==> config.mk <==
export PLATFORM = ihp-sg13g2
export DESIGN_NAME = alsu_arbiter
export DESIGN_NICKNAME = d
export VERILOG_FILES = /design/src/rtl/alsu_arb_pkg.sv /design/src/rtl/rr_arbiter.sv /design/src/rtl/alsu_arbiter.sv
export SDC_FILE = /design/constraint.sdc
export NUM_CORES = 1
export LEC_CHECK = 0
export ABC_CLOCK_PERIOD_IN_PS = 950
export BUFFER_PORTS_ARGS = -buffer_cell sg13g2_buf_2
export CAP_MARGIN = 0
export CORE_MARGIN = 18
export CORE_UTILIZATION = 28
export CTS_CLUSTER_DIAMETER = 200
export DETAILED_ROUTE_END_ITERATION = 10
export PLACE_DENSITY = 0.51
export SLEW_MARGIN = 5
export SYNTH_ARGS = -nofsm -noshare
export SYNTH_HDL_FRONTEND = slang
export SYNTH_SLANG_ARGS = --single-unit
==> constraint.sdc <==
create_clock -name clk -period 0.95 [get_ports clk]
set_clock_uncertainty 0.05 [all_clocks]
set_input_delay 0.19 -clock clk [delete_from_list [all_inputs] [get_ports clk]]
set_output_delay 0.19 -clock clk [all_outputs]
set_load 0.02 [all_outputs]
==> src/rtl/alsu_arb_pkg.sv <==
// Shared types and constants for the ALSU arbiter slice.
//   alsu_ctrl_t : ALSU control bundle, MSB..LSB = cin, serial_in, direction,
//                 red_op_a, red_op_b, bypass_a, bypass_b
//   arb_state_e : sequencer states
//   OP_*        : ALSU opcode encodings
package alsu_arb_pkg;

    localparam int unsigned OPC_W  = 3;
    localparam int unsigned OPND_W = 3;
    localparam int unsigned CTRL_W = 7;
    localparam int unsigned OUT_W  = 6;
    localparam int unsigned LEDS_W = 16;

    localparam logic [OPC_W-1:0] OP_OR     = 3'd0;
    localparam logic [OPC_W-1:0] OP_XOR    = 3'd1;
    localparam logic [OPC_W-1:0] OP_ADD    = 3'd2;
    localparam logic [OPC_W-1:0] OP_MULT   = 3'd3;
    localparam logic [OPC_W-1:0] OP_SHIFT  = 3'd4;
    localparam logic [OPC_W-1:0] OP_ROTATE = 3'd5;

    typedef struct packed {
        logic cin;
        logic serial_in;
        logic direction;
        logic red_op_a;
        logic red_op_b;
        logic bypass_a;
        logic bypass_b;
    } alsu_ctrl_t;

    typedef enum logic [1:0] {
        IDLE  = 2'd0,
        ISSUE = 2'd1,
        WAIT  = 2'd2,
        RESP  = 2'd3
    } arb_state_e;

    // Opcodes the ALSU rejects (it blinks its leds for these).
    function automatic logic is_reserved_op(input logic [OPC_W-1:0] op);
        return (op > OP_ROTATE);
    endfunction

endpackage

==> src/rtl/rr_arbiter.sv <==
// Combinational round-robin grant.
//   req        : request vector
//   last_grant : index granted most recently; search starts one above it
//   grant      : one-hot grant (zero when no request)
//   grant_idx  : encoded grant index (0 when no request)
module rr_arbiter #(
    parameter int unsigned NUM_REQ = 2,
    parameter int unsigned ID_W    = $clog2(NUM_REQ)
) (
    input  logic [NUM_REQ-1:0] req,
    input  logic [ID_W-1:0]    last_grant,
    output logic [NUM_REQ-1:0] grant,
    output logic [ID_W-1:0]    grant_idx
);

    logic            found;
    logic [ID_W-1:0] idx;

    // Walk last_grant+1 .. last_grant+NUM_REQ (mod NUM_REQ); first hit wins.
    always_comb begin
        grant     = '0;
        grant_idx = '0;
        found     = 1'b0;
        idx       = '0;
        for (int unsigned k = 1; k <= NUM_REQ; k++) begin
            idx = ID_W'((32'(last_grant) + k) % NUM_REQ);
            if (!found && req[idx]) begin
                found      = 1'b1;
                grant[idx] = 1'b1;
                grant_idx  = idx;
            end
        end
    end

endmodule

==> src/rtl/alsu_arbiter.sv <==
// Shares one ALSU between NUM_REQ requesters: round-robin accept, drive the
// ALSU inputs, wait ALSU_LAT cycles, capture the result, return a tagged
// response with backpressure.
//   clk, reset      : clock, synchronous active-low reset
//   req_*           : per-requester valid/ready and operation payload
//   alsu_*  (out)   : registered ALSU operand/control drive
//   alsu_out, leds  : ALSU result and invalid-operation indication
//   rsp_*           : response channel (valid/ready, id, result, error)
// Build option: define ALSU_ARB_ERR_EN to register rsp_err from alsu_leds;
// otherwise rsp_err is constant 0 and alsu_leds is ignored.
module alsu_arbiter
    import alsu_arb_pkg::*;
#(
    parameter int unsigned NUM_REQ  = 2,
    parameter int unsigned ALSU_LAT = 2,
    parameter int unsigned ID_W     = $clog2(NUM_REQ)
) (
    input  logic                           clk,
    input  logic                           reset,
    input  logic [NUM_REQ-1:0]             req_valid,
    output logic [NUM_REQ-1:0]             req_ready,
    input  logic [NUM_REQ-1:0][OPC_W-1:0]  req_opcode,
    input  logic [NUM_REQ-1:0][OPND_W-1:0] req_a,
    input  logic [NUM_REQ-1:0][OPND_W-1:0] req_b,
    input  alsu_ctrl_t [NUM_REQ-1:0]       req_ctrl,
    output logic [OPC_W-1:0]               alsu_opcode,
    output logic signed [OPND_W-1:0]       alsu_a,
    output logic signed [OPND_W-1:0]       alsu_b,
    output alsu_ctrl_t                     alsu_ctrl,
    input  logic [OUT_W-1:0]               alsu_out,
    input  logic [LEDS_W-1:0]              alsu_leds,
    output logic                           rsp_valid,
    input  logic                           rsp_ready,
    output logic [ID_W-1:0]                rsp_id,
    output logic [OUT_W-1:0]               rsp_out,
    output logic                           rsp_err
);

    localparam int unsigned CNT_W = (ALSU_LAT > 1) ? $clog2(ALSU_LAT) : 1;

    arb_state_e          state;
    arb_state_e          state_next;
    logic [NUM_REQ-1:0]  grant;
    logic [ID_W-1:0]     grant_idx;
    logic [ID_W-1:0]     last_grant;
    logic [CNT_W-1:0]    wait_cnt;
    logic                accept;
    logic                capture;

    // Grant selection
    rr_arbiter #(
        .NUM_REQ (NUM_REQ),
        .ID_W    (ID_W)
    ) u_rr_arbiter (
        .req        (req_valid),
        .last_grant (last_grant),
        .grant      (grant),
        .grant_idx  (grant_idx)
    );

    // State register
    always_ff @(posedge clk) begin
        if (!reset) begin
            state <= IDLE;
        end else begin
            state <= state_next;
        end
    end

    // Next state, ready and strobes; ready is masked while reset is low
    always_comb begin
        state_next = state;
        req_ready  = '0;
        accept     = 1'b0;
        capture    = 1'b0;
        case (state)
            IDLE: begin
                if (reset) begin
                    req_ready = grant;
                end
                accept = |(req_valid & req_ready);
                if (accept) begin
                    state_next = ISSUE;
                end
            end
            ISSUE: begin
                state_next = WAIT;
            end
            WAIT: begin
                if (wait_cnt == '0) begin
                    capture    = 1'b1;
                    state_next = RESP;
                end
            end
            RESP: begin
                if (rsp_ready) begin
                    state_next = IDLE;
                end
            end
            default: begin
                state_next = IDLE;
            end
        endcase
    end

    // Operation latch, grant pointer and response tag
    always_ff @(posedge clk) begin
        if (!reset) begin
            alsu_opcode <= '0;
            alsu_a      <= '0;
            alsu_b      <= '0;
            alsu_ctrl   <= '0;
            rsp_id      <= '0;
            last_grant  <= ID_W'(NUM_REQ - 1);
        end else if (accept) begin
            alsu_opcode <= req_opcode[grant_idx];
            alsu_a      <= req_a[grant_idx];
            alsu_b      <= req_b[grant_idx];
            alsu_ctrl   <= req_ctrl[grant_idx];
            rsp_id      <= grant_idx;
            last_grant  <= grant_idx;
        end
    end

    // Latency counter: loaded in ISSUE, counts down through WAIT
    always_ff @(posedge clk) begin
        if (!reset) begin
            wait_cnt <= '0;
        end else if (state == ISSUE) begin
            wait_cnt <= CNT_W'(ALSU_LAT - 1);
        end else if ((state == WAIT) && (wait_cnt != '0)) begin
            wait_cnt <= wait_cnt - CNT_W'(1);
        end
    end

    // Response result and valid; valid mirrors residency in RESP
    always_ff @(posedge clk) begin
        if (!reset) begin
            rsp_out   <= '0;
            rsp_valid <= 1'b0;
        end else begin
            if (capture) begin
                rsp_out <= alsu_out;
            end
            rsp_valid <= (state_next == RESP);
        end
    end

`ifdef ALSU_ARB_ERR_EN
    // Error flag sampled alongside the result
    always_ff @(posedge clk) begin
        if (!reset) begin
            rsp_err <= 1'b0;
        end else if (capture) begin
            rsp_err <= (alsu_leds != '0);
        end
    end
`else
    logic unused_leds;
    assign unused_leds = ^alsu_leds;
    assign rsp_err     = 1'b0;
`endif

endmodule

Word level (Yosys, flattened, before mapping)
Cells that the tools add are included.
W data, S select, Z words.
Cells by class
  add/sub/neg operators: 3
  eq/ne operators: 4
  magnitude comparators: 5
  bitwise operators: 2
  reductions and logical operators: 8
  muxes and demuxes: 33
Operator list (count)
  $mux W3: 6
  $mux W2: 8
  $mux W1: 14
  $mux W7: 2
  $pmux W2 S4: 1
  $eq A2 B2 Y1 const B: 3
  $lt A1 B2 Y1 const B: 3
  $logic_and A1 B1 Y1: 4
  $add A1 B1 Y1 const B: 2
  $and A2 B2 Y2: 1
  $demux W1 S1: 2
  $eq A2 B1 Y1 const B: 1
  $ge A1 B1 Y1 const B: 2
  $logic_not A2 Y1: 1
  $or A2 B2 Y2: 1
  $reduce_bool A2 Y1: 1
  $reduce_or A2 Y1: 1
  $logic_not A1 Y1: 1
  $sub A1 B1 Y1 const B: 1
Storage, ports and cells
  logic and storage cells: 71
  input port bits: 59
  output and inout port bits: 27
  flip-flop bits (word level): 28

Longest topological paths before layout
Gate-level depths: netlist of run 1.
  depth in word-level cells: 15
  depth in mapped cells: 6
  gate-level depth less buffers: 3

Modules after synthesis
A second synthesis of run 1 with hierarchy kept.
Second synthesis, totals
  cell total of the unflattened synthesis: 133
  area total of the unflattened synthesis: 2668.9 um^2
By module, submodules not included
  alsu_arbiter: instances 1, cells each 128, area each 2629.0 um^2
  rr_arbiter: instances 1, cells each 5, area each 39.9 um^2

Worst setup path before layout of run 1
Ideal clock, no wire load.
  path kind: flip-flop to output port
  from: register state[1]
  to: output port req_ready[0]
  arrival: 696 ps
  cell stages (with the launch flop): 5
  data required time: 710 ps
  slack: 14 ps
  path buffers: 2
  cell sequence: dfrbpq_1 nor2_2 buf_8 buf_4 and4_1
On the way
  word-level cells in the longest chain between the ends: 2
RTL lines
  start: declaration: line alsu_arbiter.sv:41  | arb_state_e state;
  start signal: assignment: line alsu_arbiter.sv:66  | state <= state_next;
  $logic_not A2 Y1: line alsu_arbiter.sv:76  | case (state)
  $mux W2: line alsu_arbiter.sv:76
  end: declaration: line alsu_arbiter.sv:21  | output logic [NUM_REQ-1:0] req_ready,
No other way between the ends.

Worst setup path in the final report of run 1
  from: register state[1]
  to: output port req_ready[1]
Same word-level chain as after synthesis.

==> results of run 1 <==
-- synthesized netlist by cell type --
| cell type | instances | share of area |
|---|---|---|
| inv_1 | 34 | 0.059 |
| nand4_1 | 32 | 0.11 |
| dfrbpq_1 | 28 | 0.44 |
| and4_1 | 18 | 0.084 |
| a21o_1 | 16 | 0.065 |
| buf_8 | 11 | 0.083 |
| o21ai_1 | 10 | 0.029 |
| a21oi_1 | 9 | 0.026 |
| nand3b_1 | 6 | 0.024 |
| buf_1 | 5 | 0.012 |
| nand2b_1 | 3 | 0.0087 |
| nand3_1 | 3 | 0.0087 |
| buf_4 | 2 | 0.0093 |
| nor2_1 | 2 | 0.0046 |
| or2_1 | 2 | 0.0058 |
| and2_1 | 1 | 0.0029 |
| buf_2 | 1 | 0.0029 |
| nand2_1 | 1 | 0.0023 |
| nand2_2 | 1 | 0.0035 |
| nand2b_2 | 1 | 0.0046 |
| nor2_2 | 1 | 0.0035 |
| nor2b_1 | 1 | 0.0029 |
| nor2b_2 | 1 | 0.0041 |
| tiehi | 1 | 0.0023 |
| tielo | 1 | 0.0023 |
-- through the flow --
| stage | utilization | total power (W) | TNS, ps |
|---|---|---|---|
| 2_1_floorplan | - | 0.002594 | 0 |
| 3_3_place_gp | 0.3699 | 0.002873 | -28.67 |
| 3_5_place_dp | 0.3712 | 0.002882 | -2289 |
| 4_1_cts | 0.3866 | 0.003420 | -464.6 |
| 5_1_grt | 0.3907 | 0.003632 | -1909 |
| 6_report | 0.3907 | 0.003435 | -526.3 |
-- sequential cells by signal, indices dropped and copies added, names as in the netlist --
signal,cells
alsu_ctrl,7
rsp_id,1
wait_cnt,1
alsu_a,3
alsu_b,3
rsp_out,6
rsp_valid,1
state,2
last_grant,1
alsu_opcode,3
-- worst max path at each step --
stage,from,endpoint,slack [ps]
floorplan,state[1],req_ready[0],10
global placement,req_valid[1],alsu_a[0],-10
detailed placement,req_valid[1],alsu_ctrl[2],-270
CTS,state[0],req_ready[1],-140
global route,state[1],req_ready[1],-170
finish,state[1],req_ready[1],-110
-- routing by layer --
layer   up-vias  routed length [microns]  GRT usage  part of all wire
Metal5        -                        0          0                 0
Metal4        0                       54          0            0.0074
Metal3       12                     3256    0.08164              0.45
Metal2      693                     3945     0.1261              0.54
Metal1      908                        -          -                 -
-- cells by family after synthesis --
kind of cell / count (synthesis) / synth area share
compound gates: 35 / 0.1201
other cells: 2 / 0.004640
flops: 28 / 0.4385
buf+inv: 53 / 0.1659
simple gates: 73 / 0.2709
-- report_power, final --
| group | switching, W | internal (W) |
|---|---|---|
| sequential | 0.0000617 | 0.00183 |
| combinational | 0.000505 | 0.000591 |
| clock | 0.000254 | 0.000195 |
| total | 0.000820 | 0.00261 |
-- area by class of cell --
class	count	share of cell area
Inverter	34	0.04416
Timing Repair Buffer	104	0.2684
Clock buffer	5	0.01732
Multi-Input combinational cell	108	0.2918
Tie cell	29	0.05022
Sequential cell	28	0.3281
-- worst max-delay path, cell delays in order (launching register included) --
cell	delay [ps]
dfrbpq_1	190
nor2_2	80
buf_8	90
and4_1	180
buf_8	100
-- what timing repair did --
action | CTS | global route
hold endpoints to repair | 0 | 0
pin swaps | 3 | 8
gates resized for setup | 13 | 5
setup endpoints to repair | 12 | 25
setup buffers | 6 | 2
==> metrics.log, run 1 <==
INFO  metric antenna_cells = 0
INFO  metric initial_core_utilization = 0.2916
INFO  metric timing.hold.worst.class = in -> reg
INFO  metric fin_ws = -113.7 ps
INFO  metric wl = 7256 microns
INFO  metric yosys_register_bits = 28
INFO  metric grt_antenna_before_repair = 0
INFO  metric net_total_in_the_final_layout = 369
INFO  metric crit_type = reg -> out
INFO  metric worstPathMaxFanout = 4
INFO  metric n_tap_cell = 0
INFO  metric drtIter0Drc = 65
INFO  metric regArea = 1375 sq um
INFO  metric dp_slack = -269.9 ps
INFO  metric drv_fanout = 0
INFO  metric final_common_cell = buf_2
INFO  metric syn_avg_cell_area = 16.38 sq um
INFO  metric worst_ep_arrival_time = 820 ps
INFO  metric placed_cells_incl_taps = 300
INFO  metric grt_pass1_wl = 11,220 microns
INFO  metric critPathLaunchType = flip-flop
INFO  metric mostFrequentLayoutCells = buf_2 (74), inv_1 (34), nand4_1 (32)
INFO  metric worstHoldStart = alsu_out[1]
INFO  metric grt_use_total = 0.05065
INFO  metric vdd_drop_max = 8.834 mV
INFO  metric i_o_pin_cnt = 86
INFO  metric ys_seq_area_frac = 0.4385
INFO  metric vias_per_std_cell = 5.237
INFO  metric cts_num_sinks = 28
INFO  metric worst-slew-pin-transition = 164.9 ps
INFO  metric clk_latency = 200 ps
INFO  metric worstReg2RegStart = state[1]
INFO  metric r2r_end = alsu_a[0]
INFO  metric clockBufferDepth = 2
INFO  metric path_clk_slew = 50 ps
INFO  metric slew_viol_final = 0
INFO  metric n_fill_cell = 711
INFO  metric final_antenna_net_count = 0
INFO  metric violations = negative setup slack
INFO  metric die_footprint = 20,080 sq um
INFO  metric worstRegToRegCells = 7
INFO  metric rsz0062_at_grt = yes
INFO  metric htree_levels = 2
INFO  metric cp-end-kind = primary output
INFO  metric netlist_instances = 191
INFO  metric die_x = 141.7 microns
INFO  metric rrSetupSlack = -60 ps
INFO  metric overflow = 0
INFO  metric std_cell_rows = 27
INFO  metric cts-buffers-inserted = 5
INFO  metric fin_worst_hold_slack = 123.9 ps
INFO  metric syn_to_layout_area_delta = 33.99%
INFO  metric timing.final.crit_share = 1.120
INFO  metric final.min_clock_period = 1064 ps
INFO  metric slew_headroom = 0.9342
INFO  metric pre_repair_dr_iteration_count = 4
INFO  metric routed-via-count = 1,613
INFO  metric total_of_max_cap_violations = 0
INFO  metric first_global_vias = 1,768
INFO  metric hold_buffers = 0
INFO  metric instances_no_fill = 308
INFO  metric gp_congestion = 0.4818
INFO  metric yosysWarnings = 1
INFO  metric grt_start_max_net_pins = 9
INFO  metric power_per_cell_area = 819.4 nW/um^2
INFO  metric final-setup-viol-count = 11
INFO  metric detailed_place_hpwl = 5896 microns
INFO  metric worstHoldPathCells = 3
INFO  metric cts_root_buffer = buf_4
INFO  metric port_buffers = 68
INFO  metric tritoncts = done
INFO  metric lkg_pwr = 427.0 nW
INFO  metric final_design_area_no_fill = 4191 sq um
INFO  metric max_clock_freq = 940.1 MHz
INFO  metric hold_viol = 0
INFO  metric multi_input_combinational_cell_area = 1223 sq um
INFO  metric whs_endpoint = rsp_out[1]
INFO  metric wl_per_cell = 23.56 microns
INFO  metric run_status = complete, but fails checks
INFO  metric floorplan.die.height = 141.7 microns
INFO  metric floorplan.core_area = 10,730 sq um
INFO  metric ys_types = 25
INFO  metric fraction_of_final_layout_cells_with_drive_strength_greater_than_1 = 0.3247
INFO  metric drt_drc_violations_left = 0
INFO  metric critPathRequiredTime = 710 ps
INFO  metric netlist_area = 3128 sq um
INFO  metric placed_cell_area = 3983 sq um
Note: power is estimated with default switching activity, not from simulation.
==> inputs of run 2 (changes only) <==
--- a/config.mk
+++ b/config.mk
@@ -5,14 +5,13 @@
 export SDC_FILE = /design/constraint.sdc
 export NUM_CORES = 1
 export LEC_CHECK = 0
-export ABC_CLOCK_PERIOD_IN_PS = 950
-export BUFFER_PORTS_ARGS = -buffer_cell sg13g2_buf_2
 export CAP_MARGIN = 0
 export CORE_MARGIN = 18
-export CORE_UTILIZATION = 28
+export CORE_UTILIZATION = 30
 export CTS_CLUSTER_DIAMETER = 200
 export DETAILED_ROUTE_END_ITERATION = 10
-export PLACE_DENSITY = 0.51
+export DONT_BUFFER_PORTS = 1
+export PLACE_DENSITY = 0.44
 export SLEW_MARGIN = 5
 export SYNTH_ARGS = -nofsm -noshare
 export SYNTH_HDL_FRONTEND = slang
==> run 2 against run 1 <==
Via count is 11% lower. Total power fell by 2.6%. Core utilization down 3.4 points. Cell area shrank 15%. Die area is 5.0% lower. Largest power group unchanged. First-iteration DRC count fell by 11%. The run still ends with negative setup slack unresolved. Setup slack improved by 48 ps. Highest routed layer unchanged.
==> metrics.log, run 2 (synthesized netlist as in run 1, its figures left out) <==
INFO  metric run_status = complete, but fails checks
INFO  metric violations = negative setup slack
INFO  metric wl_per_cell = 30.09 microns
INFO  metric final_antenna_net_count = 0
INFO  metric rsz0062_at_grt = yes
INFO  metric timing.hold.worst.class = in -> reg
INFO  metric slew_viol_final = 0
INFO  metric grt_pass1_wl = 10,630 microns
INFO  metric grt_use_total = 0.05061
INFO  metric regArea = 1375 sq um
INFO  metric power_per_cell_area = 938.9 nW/um^2
INFO  metric max_clock_freq = 984.3 MHz
INFO  metric clockBufferDepth = 2
INFO  metric grt_antenna_before_repair = 0
INFO  metric crit_type = reg -> reg
INFO  metric floorplan.die.height = 138.1 microns
INFO  metric slew_headroom = 0.9405
INFO  metric total_of_max_cap_violations = 0
INFO  metric n_tap_cell = 0
INFO  metric tritoncts = done
INFO  metric timing.final.crit_share = 1.069
INFO  metric overflow = 0
INFO  metric floorplan.core_area = 10,000 sq um
INFO  metric lkg_pwr = 412.8 nW
INFO  metric cp-end-kind = flip-flop
INFO  metric htree_levels = 2
INFO  metric std_cell_rows = 26
INFO  metric final_design_area_no_fill = 3563 sq um
INFO  metric registers_with_the_most_flip_flops = alsu_ctrl x7, rsp_out x6
INFO  metric mostFrequentLayoutCells = inv_1 (34), nand4_1 (32), tiehi (28)
INFO  metric hold_viol = 0
INFO  metric final.min_clock_period = 1016 ps
INFO  metric die_footprint = 19,070 sq um
INFO  metric detailed_place_hpwl = 5261 microns
INFO  metric pre_repair_dr_iteration_count = 4
INFO  metric critPathLaunchType = flip-flop
INFO  metric fraction_of_final_layout_cells_with_drive_strength_greater_than_1 = 0.1581
INFO  metric worstReg2RegStart = state[0]
INFO  metric fin_ws = -65.90 ps
INFO  metric rrSetupSlack = -70 ps
INFO  metric hold_buffers = 0
INFO  metric placed_cells_incl_taps = 221
INFO  metric syn_to_layout_area_delta = 13.92%
INFO  metric net_total_in_the_final_layout = 295
INFO  metric worst_ep_arrival_time = 1050 ps
INFO  metric number_of_flip_flops_in_the_largest_register = 7
INFO  metric whs_endpoint = state[1]
INFO  metric gp_congestion = 0.5195
INFO  metric worstHoldStart = reset
INFO  metric drtIter0Drc = 58
INFO  metric drv_fanout = 0
INFO  metric n_fill_cell = 674
INFO  metric multi_input_combinational_cell_area = 1227 sq um
INFO  metric placed_cell_area = 3268 sq um
INFO  metric worst-slew-pin-transition = 149.1 ps
INFO  metric worstPathMaxFanout = 4
INFO  metric first_global_vias = 1,518
INFO  metric final_common_cell = inv_1
INFO  metric clk_latency = 200 ps
INFO  metric cts_num_sinks = 28
INFO  metric max_flop_register = alsu_ctrl
INFO  metric cts_root_buffer = buf_4
INFO  metric dp_slack = 8.377 ps
INFO  metric worstRegToRegCells = 7
INFO  metric critPathRequiredTime = 980 ps
INFO  metric worstHoldPathCells = 2
INFO  metric initial_core_utilization = 0.3128
INFO  metric die_x = 138.1 microns
INFO  metric vdd_drop_max = 4.638 mV
INFO  metric wl = 7041 microns
INFO  metric antenna_cells = 0
INFO  metric crit_path_start = state[0]
INFO  metric i_o_pin_cnt = 86
INFO  metric instances_no_fill = 234
INFO  metric routed-via-count = 1,437
INFO  metric vias_per_std_cell = 6.141
INFO  metric final-setup-viol-count = 7
INFO  metric drt_drc_violations_left = 0
INFO  metric r2r_end = alsu_b[1]
INFO  metric path_clk_slew = 50 ps
INFO  metric cts-buffers-inserted = 5
INFO  metric grt_start_max_net_pins = 24
INFO  metric port_buffers = 0
## run 2: final cells by class
| cell class | instances | share of cell area |
|---|---|---|
| Multi-Input combinational cell | 108 | 0.3442 |
| Timing Repair Buffer | 30 | 0.1385 |
| Clock buffer | 5 | 0.02037 |
| Inverter | 34 | 0.05193 |
| Sequential cell | 28 | 0.3859 |
| Tie cell | 29 | 0.05906 |
## run 2: worst max-delay path: stages (launching register included)
cell and delay [ps]:
dfrbpq_2 190, nor2_2 80, buf_8 90, buf_1 80, buf_8 80, buf_1 80
a21o_1 100, and4_1 150
## run 2: where the power goes
group	total (W)	switching (W)	internal, W
sequential	0.00200	0.000168	0.00183
combinational	0.000898	0.000364	0.000533
clock	0.000451	0.000255	0.000195
total	0.00335	0.000787	0.00256
## run 2: worst max-delay path by stage
stage                           endpoint  slack [ps]  depth (start not counted)
after global routing        req_ready[1]        -120                          3
after detailed placement  alsu_opcode[1]           8                          5
after global placement      alsu_ctrl[1]          10                          5
final                          alsu_b[1]         -70                          7
after floorplan             req_ready[0]          10                          4
after CTS                 alsu_opcode[1]         -70                          6
## run 2: layer usage
| metal | wire (microns) | GRT usage | vias up | part of all wire |
|---|---|---|---|---|
| Metal1 | - | - | 751 | - |
| Metal2 | 3502 | 0.1184 | 665 | 0.50 |
| Metal3 | 3433 | 0.08759 | 21 | 0.49 |
| Metal4 | 106 | 0 | 0 | 0.015 |
| Metal5 | 0 | 0 | - | 0 |
## run 2: through the flow
stage	util	hold slack (ps)	power (W)	TNS [ps]
5_1_grt	0.3563	29.83	0.003519	-1343
2_1_floorplan	-	243.9	0.002594	0
4_1_cts	0.3396	19.88	0.003210	-687.8
3_3_place_gp	0.3267	242.1	0.002689	0
3_5_place_dp	0.3267	243.0	0.002691	0
6_report	0.3563	22.67	0.003346	-332.4
## run 2: timing repair
action / 4_1_cts / 5_1_grt
pin swaps: 3 / 17
gates resized for setup: 8 / 14
setup endpoints to repair: 5 / 24
setup buffers: 4 / 4
cloned: 0 / 0
==> inputs of run 3 (changes only) <==
--- a/config.mk
+++ b/config.mk
@@ -6,6 +6,7 @@
 export NUM_CORES = 1
 export LEC_CHECK = 0
 export CAP_MARGIN = 0
+export CORE_ASPECT_RATIO = 0.7
 export CORE_MARGIN = 18
 export CORE_UTILIZATION = 30
 export CTS_CLUSTER_DIAMETER = 200
==> run 3 against run 2 <==
The flow still finishes with violations (negative setup slack). Wire length is 0.95% lower. Clock-buffer cell count unchanged. Critical endpoint is now req_ready[0]. Critical path type is now reg -> out. Non-clock buffer count increased by 4. Combinational power is 2.4% higher. Largest cell class unchanged. Clock power about the same. Final cell count up 1.7%. Sequential power barely moved. Core utilization is 0.11 points lower. Fmax rose by 1.4%.
==> metrics.log, run 3 (synthesized netlist as in run 1, its figures left out) <==
INFO  metric run_status = complete, but fails checks
INFO  metric violations = negative setup slack
INFO  metric worstRegToRegCells = 7
INFO  metric post-route-util = 0.3552
INFO  metric final_common_cell = inv_1
INFO  metric slew_viol_final = 0
INFO  metric fraction_of_final_layout_cells_with_drive_strength_greater_than_1 = 0.1513
INFO  metric vdd_drop_max = 4.562 mV
INFO  metric fin_ws = -52.19 ps
INFO  metric worstReg2RegStart = state[1]
INFO  metric instances_no_fill = 238
INFO  metric worst-slew-pin-transition = 165.5 ps
INFO  metric overflow = 0
INFO  metric drv_fanout = 0
INFO  metric wl = 6974 microns
INFO  metric tritoncts = done
INFO  metric timing.final.crit_share = 1.055
INFO  metric i_o_pin_cnt = 86
INFO  metric drt_drc_violations_left = 0
INFO  metric power_switching = 0.0007891 W
INFO  metric r2r_end = alsu_ctrl[6]
INFO  metric critPathRequiredTime = 710 ps
INFO  metric cts-buffers-inserted = 5
INFO  metric final_antenna_net_count = 0
INFO  metric critPathLaunchType = flip-flop
INFO  metric max_flop_register = alsu_ctrl
INFO  metric die_footprint = 19,190 sq um
INFO  metric clk_latency = 190 ps
INFO  metric hold_viol = 0
INFO  metric placed_cell_area = 3290 sq um
INFO  metric final.min_clock_period = 1002 ps
INFO  metric placed_cells_incl_taps = 224
INFO  metric worstHoldStart = reset
INFO  metric net_total_in_the_final_layout = 299
INFO  metric worstHoldPathCells = 2
INFO  metric initial_core_utilization = 0.3097
INFO  metric cts_num_sinks = 28
INFO  metric std_cell_rows = 22
INFO  metric power_frac_clock = 0.134
INFO  metric path_clk_slew = 50 ps
INFO  metric comb_power_share = 0.273
INFO  metric worstPathMaxFanout = 4
INFO  metric timing.hold.worst.class = in -> reg
INFO  metric number_of_flip_flops_in_the_largest_register = 7
INFO  metric syn_to_layout_area_delta = 14.68%
INFO  metric final-setup-viol-count = 11
INFO  metric cellInternalPower = 0.002583 W
INFO  metric antenna_cells = 0
INFO  metric n_tap_cell = 0
INFO  metric grt_antenna_before_repair = 0
INFO  metric power_per_cell_area = 940.1 nW/um^2
INFO  metric floorplan.core_area = 10,100 sq um
INFO  metric gp_congestion = 0.4733
INFO  metric first_global_vias = 1,533
INFO  metric floorplan.die.height = 121.4 microns
INFO  metric mostFrequentLayoutCells = inv_1 (34), nand4_1 (32), tiehi (28)
INFO  metric registers_with_the_most_flip_flops = alsu_ctrl x7, rsp_out x6
INFO  metric rrSetupSlack = -50 ps
INFO  metric power_switching_share = 0.2340
INFO  metric seqPwrFrac = 0.593
INFO  metric grt_use_total = 0.04981
INFO  metric vias_per_std_cell = 5.849
INFO  metric htree_levels = 2
INFO  metric wl_per_cell = 29.30 microns
INFO  metric lkg_pwr = 420.3 nW
INFO  metric whs_endpoint = state[1]
INFO  metric hold_buffers = 0
INFO  metric total_of_max_cap_violations = 0
INFO  metric pre_repair_dr_iteration_count = 4
INFO  metric grt_pass1_wl = 10,450 microns
INFO  metric cp-end-kind = primary output
INFO  metric drtIter0Drc = 43
INFO  metric cts_root_buffer = buf_4
INFO  metric die_x = 158.0 microns
INFO  metric rsz0062_at_grt = yes
INFO  metric post-layout-total-power = 0.003372 W
INFO  metric slew_headroom = 0.9340
INFO  metric dp_slack = 14.61 ps
INFO  metric grt_start_max_net_pins = 24
INFO  metric port_buffers = 0
INFO  metric clockBufferDepth = 2
INFO  metric crit_type = reg -> out
INFO  metric routed-via-count = 1,392
INFO  metric worst_ep_arrival_time = 760 ps
INFO  metric max_clock_freq = 997.8 MHz
INFO  metric final_design_area_no_fill = 3587 sq um
INFO  metric detailed_place_hpwl = 5348 microns
[run 3: worst max path at each step]
stage,slack [ps],cells after the start,from,end
floorplan,10,4,state[1],req_ready[0]
global placement,20,4,last_grant,alsu_a[1]
detailed placement,10,5,state[1],alsu_ctrl[4]
CTS,-70,3,state[0],req_ready[1]
global route,-120,3,state[1],req_ready[0]
finish,-50,3,state[1],req_ready[0]
[run 3: area by class of cell]
| type | count | area [sq um] |
|---|---|---|
| flip-flops and latches | 28 | 1375 |
| tie cells | 29 | 210.5 |
| repair buffers | 34 | 517.1 |
| fillers | 666 | 6512 |
| inverters | 34 | 185.1 |
| multi-input cells | 108 | 1227 |
| clock buffers | 5 | 72.58 |
[run 3: stage by stage]
stage,setup TNS [ps],hold slack (ps)
3_5_place_dp,0,240.6
4_1_cts,-536.2,21.85
5_1_grt,-1416,11.71
6_report,-413.3,23.90
2_1_floorplan,0,243.9
3_3_place_gp,0,242.7
[run 3: timing repair]
action | 4_1_cts | 5_1_grt
cloned | 0 | 0
setup endpoints to repair | 5 | 26
pin swaps | 3 | 16
setup buffers | 5 | 4
gates resized for setup | 4 | 20
[run 3: per-layer routing]
metal   global-route usage  wire, microns  share of wire  vias to the layer above
Metal2              0.1137           3611           0.52                      623
Metal3             0.08821           3333           0.48                        8
Metal5                   0              0              0                        -
Metal4                   0             28         0.0040                        0
Metal1                   -              -              -                      761
[run 3: critical path, cell delays in order (launching register included)]
cell and delay, ps:
dfrbpq_2 200, nor2_2 80, buf_8 90, and4_2 200
[run 3: power groups by stage]
stage | logic, W | registers [W] | clock network [W]
2_1_floorplan | 0.000604 | 0.00199 | 0
3_3_place_gp | 0.000698 | 0.00203 | 0
3_5_place_dp | 0.000704 | 0.00203 | 0
4_1_cts | 0.000728 | 0.00201 | 0.000482
5_1_grt | 0.000999 | 0.00202 | 0.000530
6_report | 0.000920 | 0.00200 | 0.000453
